<file path="src/rtl/wb_regfile_if.sv">
// ---------------------------------------------------------------------------
// wb_regfile_if : MEM/WB inputs, ID read ports and forwarding/retire outputs
// Rev 1.0
// ---------------------------------------------------------------------------
`default_nettype none

interface wb_regfile_if #(
  parameter int XLEN  = 32,
  parameter int CNT_W = 32
);
  logic             valid_i;
  logic [1:0]       wb_sel_i;
  logic             rd_wren_i;
  logic [4:0]       rd_addr_i;
  logic [XLEN-1:0]  alu_data_i;
  logic [XLEN-1:0]  ld_data_i;
  logic [XLEN-1:0]  pc_i;
  logic [4:0]       rs1_addr_i;
  logic [4:0]       rs2_addr_i;
  logic [XLEN-1:0]  rs1_data_o;
  logic [XLEN-1:0]  rs2_data_o;
  logic             wb_we_o;
  logic [4:0]       wb_addr_o;
  logic [XLEN-1:0]  wb_data_o;
  logic [CNT_W-1:0] retire_o;

  modport slave (
    input  valid_i, wb_sel_i, rd_wren_i, rd_addr_i, alu_data_i, ld_data_i, pc_i,
    input  rs1_addr_i, rs2_addr_i,
    output rs1_data_o, rs2_data_o, wb_we_o, wb_addr_o, wb_data_o, retire_o
  );

  modport master (
    output valid_i, wb_sel_i, rd_wren_i, rd_addr_i, alu_data_i, ld_data_i, pc_i,
    output rs1_addr_i, rs2_addr_i,
    input  rs1_data_o, rs2_data_o, wb_we_o, wb_addr_o, wb_data_o, retire_o
  );
endinterface

`default_nettype wire

</file>
<file path="src/rtl/wb_regfile.sv">
// ---------------------------------------------------------------------------
// wb_regfile : RV32I writeback mux, x1..x31 register file with write bypass,
//              and retired-instruction counter
// Rev 1.0
// ---------------------------------------------------------------------------
`default_nettype none

module wb_regfile #(
  parameter int XLEN   = 32,
  parameter int PC_INC = 4,
  parameter int CNT_W  = 32
) (
  input  logic         clk_i,
  input  logic         rst_ni,
  wb_regfile_if.slave  bus
);

  logic [XLEN-1:0]  regs_q [32];
  logic [XLEN-1:0]  regs_d [32];
  logic [CNT_W-1:0] retire_q;
  logic [CNT_W-1:0] retire_d;

  logic [XLEN-1:0]  wb_data;
  logic             wb_we;
  logic [XLEN-1:0]  rs1_data;
  logic [XLEN-1:0]  rs2_data;

  // Encoding 11 is folded onto the ALU result so no input pattern yields X.
  always_comb begin
    wb_data = bus.alu_data_i;
    case (bus.wb_sel_i)
      2'b01:   wb_data = bus.ld_data_i;
      2'b10:   wb_data = bus.pc_i + XLEN'(PC_INC);
      default: wb_data = bus.alu_data_i;
    endcase
  end

  assign wb_we = bus.valid_i & bus.rd_wren_i & (bus.rd_addr_i != 5'd0);

  always_comb begin
    regs_d = regs_q;
    if (wb_we) begin
      regs_d[bus.rd_addr_i] = wb_data;
    end
    // Entry 0 is a constant zero; the flop is kept only so indexing stays uniform.
    regs_d[0] = '0;
    retire_d  = retire_q + CNT_W'(bus.valid_i);
  end

  always_ff @(posedge clk_i or negedge rst_ni) begin
    if (!rst_ni) begin
      for (int i = 0; i < 32; i++) begin
        regs_q[i] <= '0;
      end
      retire_q <= '0;
    end else begin
      regs_q   <= regs_d;
      retire_q <= retire_d;
    end
  end

  // Write-before-read: an instruction in ID sees the value being committed this cycle.
  always_comb begin
    rs1_data = regs_q[bus.rs1_addr_i];
    if (bus.rs1_addr_i == 5'd0) begin
      rs1_data = '0;
    end else if (wb_we && (bus.rs1_addr_i == bus.rd_addr_i)) begin
      rs1_data = wb_data;
    end
  end

  always_comb begin
    rs2_data = regs_q[bus.rs2_addr_i];
    if (bus.rs2_addr_i == 5'd0) begin
      rs2_data = '0;
    end else if (wb_we && (bus.rs2_addr_i == bus.rd_addr_i)) begin
      rs2_data = wb_data;
    end
  end

  assign bus.rs1_data_o = rs1_data;
  assign bus.rs2_data_o = rs2_data;
  assign bus.wb_we_o    = wb_we;
  assign bus.wb_addr_o  = bus.rd_addr_i;
  assign bus.wb_data_o  = wb_data;
  assign bus.retire_o   = retire_q;

endmodule

`default_nettype wire
</file>
<file path="src/flat_wrapper.sv">
// flat-port wrapper written by rule: the top's interface ports become plain ports
module wb_regfile_flat 
#(
  parameter int XLEN   = 32,
  parameter int PC_INC = 4,
  parameter int CNT_W  = 32
)
  (clk_i, rst_ni, bus_valid_i, bus_wb_sel_i, bus_rd_wren_i, bus_rd_addr_i, bus_alu_data_i, bus_ld_data_i, bus_pc_i, bus_rs1_addr_i, bus_rs2_addr_i, bus_rs1_data_o, bus_rs2_data_o, bus_wb_we_o, bus_wb_addr_o, bus_wb_data_o, bus_retire_o);
  wb_regfile_if #(.XLEN(XLEN), .CNT_W(CNT_W)) bus_i ();
  input  logic clk_i;
  input  logic rst_ni;
  input wire logic [$bits(bus_i.valid_i)-1:0] bus_valid_i;
  input wire logic [$bits(bus_i.wb_sel_i)-1:0] bus_wb_sel_i;
  input wire logic [$bits(bus_i.rd_wren_i)-1:0] bus_rd_wren_i;
  input wire logic [$bits(bus_i.rd_addr_i)-1:0] bus_rd_addr_i;
  input wire logic [$bits(bus_i.alu_data_i)-1:0] bus_alu_data_i;
  input wire logic [$bits(bus_i.ld_data_i)-1:0] bus_ld_data_i;
  input wire logic [$bits(bus_i.pc_i)-1:0] bus_pc_i;
  input wire logic [$bits(bus_i.rs1_addr_i)-1:0] bus_rs1_addr_i;
  input wire logic [$bits(bus_i.rs2_addr_i)-1:0] bus_rs2_addr_i;
  output wire logic [$bits(bus_i.rs1_data_o)-1:0] bus_rs1_data_o;
  output wire logic [$bits(bus_i.rs2_data_o)-1:0] bus_rs2_data_o;
  output wire logic [$bits(bus_i.wb_we_o)-1:0] bus_wb_we_o;
  output wire logic [$bits(bus_i.wb_addr_o)-1:0] bus_wb_addr_o;
  output wire logic [$bits(bus_i.wb_data_o)-1:0] bus_wb_data_o;
  output wire logic [$bits(bus_i.retire_o)-1:0] bus_retire_o;
  assign bus_i.valid_i = bus_valid_i;
  assign bus_i.wb_sel_i = bus_wb_sel_i;
  assign bus_i.rd_wren_i = bus_rd_wren_i;
  assign bus_i.rd_addr_i = bus_rd_addr_i;
  assign bus_i.alu_data_i = bus_alu_data_i;
  assign bus_i.ld_data_i = bus_ld_data_i;
  assign bus_i.pc_i = bus_pc_i;
  assign bus_i.rs1_addr_i = bus_rs1_addr_i;
  assign bus_i.rs2_addr_i = bus_rs2_addr_i;
  assign bus_rs1_data_o = bus_i.rs1_data_o;
  assign bus_rs2_data_o = bus_i.rs2_data_o;
  assign bus_wb_we_o = bus_i.wb_we_o;
  assign bus_wb_addr_o = bus_i.wb_addr_o;
  assign bus_wb_data_o = bus_i.wb_data_o;
  assign bus_retire_o = bus_i.retire_o;
  wb_regfile #(.XLEN(XLEN), .PC_INC(PC_INC), .CNT_W(CNT_W)) u_core (.clk_i(clk_i), .rst_ni(rst_ni), .bus(bus_i));
endmodule
</file>
<file path="config.mk">
export PLATFORM = asap7
export DESIGN_NAME = wb_regfile_flat
export DESIGN_NICKNAME = d
export VERILOG_FILES = /design/src/rtl/wb_regfile_if.sv /design/src/rtl/wb_regfile.sv /design/src/flat_wrapper.sv
export SDC_FILE = /design/constraint.sdc
export NUM_CORES = 2
export LEC_CHECK = 0
export BUFFER_PORTS_ARGS = -buffer_cell BUFx2_ASAP7_75t_R
export CAP_MARGIN = 20
export CORE_ASPECT_RATIO = 0.75
export CORE_MARGIN = 1
export CORE_UTILIZATION = 45
export CORNER = TC
export DETAILED_ROUTE_END_ITERATION = 16
export PLACE_DENSITY_LB_ADDON = 0.12
export SETUP_SLACK_MARGIN = 5.0
export SLEW_MARGIN = 10
export SYNTH_ARGS = -nofsm -noshare
export SYNTH_HDL_FRONTEND = slang
export SYNTH_SLANG_ARGS = --single-unit
export TNS_END_PERCENT = 100
</file>
<file path="constraint.sdc">
# times in ps, capacitances in fF
create_clock -name clk_i -period 610 [get_ports clk_i]
set_clock_uncertainty 5 [all_clocks]
set_input_delay 122 -clock clk_i [delete_from_list [all_inputs] [get_ports clk_i]]
set_output_delay 122 -clock clk_i [all_outputs]
set_load 3 [all_outputs]
</file>
==> flow_summary.ini <==
[power_and_ir_drop]
design_power_total_uw = 6380
p_leak_uw = 0.821
p_per_area_nw_per_um2 = 5880
ir_drop_v = 0.00534

[yosys]
synth_top_cell_area_share_pct = 39.3
synth_comb_area_leader = compound AO/OA/AOI/OAI gates
synth-simple-area-share_pct = 20.1
syn_avg_cell_area_um2 = 0.131
ys_async_sr_fraction_pct = 100
yosys.cell_types.count = 36
synth_xor_area_share_pct = 0.945
synth_fa_ha_area_share_pct = 0
synth_most_common_cell = NAND2x1
ys.flop_type = DFFASRHQNx1
postSynthCellCount = 7528
ys_seq_area_share_pct = 39.3
synth_top_area_cell = DFFASRHQNx1
ys_warn_count = 1
synth_compound_area_share_pct = 31.6
synthTopCellsByArea = DFFASRHQNx1 (39%), NAND2x1 (14%), OA21x2 (13%)
netlist_top_cells_count = NAND2x1 (1594), OA21x2 (1270), DFFASRHQNx1 (1024)
syn-cell-area_um2 = 987
ys_ff_latch = 1024

[critical_path]
cp-end-kind = primary output
cp-startpoint = bus_rs2_addr_i[1]
crit_top_cell = BUFx12f
cpPeakStageDelay_ps = 79
critPathMaxFanout = 55
path_class = in -> out
arrival_ps = 497
cp.required_ps = 483
cp-start-kind = input port
critPathSlowestCell = OA211x2
rr_startpoint = u_core.bus.retire_o[4]$_DFF_PN0_
worstPathCellList = BUFx4 -> BUFx12f -> INVx4 -> BUFx12f -> OA211x2 -> OR3x1 -> AO21x1 -> AO32x1 -> OA21x2 -> BUFx2

[flow_run]
maxCapViolations = 0

[sta]
finalWorstSetupSlack_ps = -13.9
hold_slack_ps = 31.0
drv_slew = 0
max_freq_mhz = 1600
hold_viol = 0
fin_crit_ps = 624
rsz0062_at_grt = yes
timing.slew.headroom_pct = 10.5
tightest_slew_ps = 286
period_share_pct = 102
finalSetupViolCount = 3
tns_ps = -23.0

[floorplan]
dieArea_um2 = 2390
initial_core_util_pct = 45.4
die_w_um = 56.1
rows = 149
die_h_um = 42.6
core-area_um2 = 2170
ios = 251

[placement]
place.detailed.hpwl_um = 22500
placed_area_um2 = 1050
port_buffers = 250
globalplace.congestion = 0.616

[clock_tree]
htreeDepth = 2
cts_tree = done
cts_root_buf = BUFx16f
ctsLongestPathBuffers = 3
numCtsBuffers = 57
clock_sinks = 1024
clk_pin_slew_ps = 17
clock_latency_ps = 104

[final_layout]
n_antenna_cell = 0
nFillCells = 11299
area_growth_pct = 9.82
fin_util_pct = 49.9
design_area_um2 = 1080
final_nets = 8605
drive_gt1_share_pct = 36.7

[drt]
drc = 0
vias = 82923
wirelength_um = 35200
drt_iter0_drc = 2553
antenna_left = 0
m4_wirelength_um = 6250
wl_m2_um = 12000
dr.pass1.iters = 6
wl_m3_um = 15900
via_per_inst = 9.24
wl_per_cell_um = 3.93

[grt]
first_global_vias = 66526
grt_pass1_wl_um = 47900
grt-ovfl-total = 0
grt_max_degree = 109
track_usage_pct = 17.0

[worst_hold_path]
hold_path.class = in -> async

[status]
violations = setup timing
status = finished with violations
==> placed cells by master, fill, tap and decap left out, drive strengths merged, types with 14 or more instances in the layout <==
master	netlist	routed
NAND2	1594	1594
OA21	1270	1270
DFFASRHQN	1024	1024
TIEHI	1	1024
BUF	773	739
OA211	715	715
AO21	599	599
INV	524	537
OR3	151	151
OR2	146	146
AND2	117	117
OAI21	90	90
OR4	80	80
AO221	77	77
NOR2	49	49
AO32	46	46
XNOR2	46	46
AND3	42	42
AOI211	29	29
AND4	20	20
NAND3	17	17
OA22	16	16
OA33	16	16
AO222	14	14
==> cells by family (layout without fill, tap and decap cells) <==
group	after synthesis	after routing
AO/OA/AOI/OAI	2916	2916
AND/OR/NAND/NOR	2232	2232
buffers and inverters	1297	1276
flip-flops	1024	1024
XOR/XNOR	58	58
other	1	1024
==> path summary, 6_finish.rpt <==
| kind | endpoint | slack, ps | cells past startpoint |
|---|---|---|---|
| max in group asynchronous | u_core.regs_q[502]$_DFFE_PN0P_ | 351 | 4 |
| hold / removal | u_core.regs_q[127]$_DFFE_PN0P_ | 31 | 2 |
| min in group clk_i | u_core.bus.retire_o[0]$_DFF_PN0_ | 49 | 2 |
| setup / recovery | bus_rs2_data_o[13] | -14 | 10 |
| setup reg to reg | u_core.bus.retire_o[18]$_DFF_PN0_ | 212 | 6 |
| hold reg to reg | u_core.regs_q[503]$_DFFE_PN0P_ | 65 | 2 |
==> state kept, by name (all words and copies together), names as in the netlist <==
signal / flops
u_core.regs_q: 992
u_core.bus.retire_o: 32
==> power by group <==
group,internal (µW),switching (µW)
registers,2240,316
clock network,1060,746
logic,1050,966
total,4350,2030
==> layer usage <==
layer	up-vias	share of wire [%]	track usage, %
M7	-	0.0085	0
M1	26725	-	-
M3	8008	45	32.1
M6	4	0.074	0.0539
M4	779	18	7.40
M2	47385	34	41.1
M5	22	3.2	3.28
==> critical path: cells and delay by family <==
kind | cells | cell delay [ps]
AOI/OAI and AO/OA | 4 | 163
and+or+nand+nor | 1 | 34
buffers and inverters | 5 | 120
==> through the flow <==
step	instances	setup slack [ps]
after CTS	8974	7.45
after floorplan	8551	79.0
after global routing	8979	1.28
final	8979	-13.9
after global placement	8872	9.03
after detailed placement	8872	5.22
==> timing repair <==
| action | CTS | global route |
|---|---|---|
| gates resized for setup | 1 | 7 |
| hold buffers | 1 | 0 |
| hold endpoints to repair | 2 | 0 |
| setup buffers | 0 | 4 |
| endpoints found under the setup margin | 1 | 16 |
| pin swaps | 0 | 1 |
==> layout make-up <==
type	instances	area, µm²	share of cell area [%]
clock buffers	88	28.9	2.67
clock inverters	13	1.17	0.108
inverters	524	23.1	2.13
multi-input cells	5206	520	47.9
flip-flops and latches	1024	388	35.8
well taps	449	13.1	1.21
tie cells	1024	44.8	4.13
repair buffers	651	65.3	6.02
No activity file was read; power rests on OpenSTA's default activity.
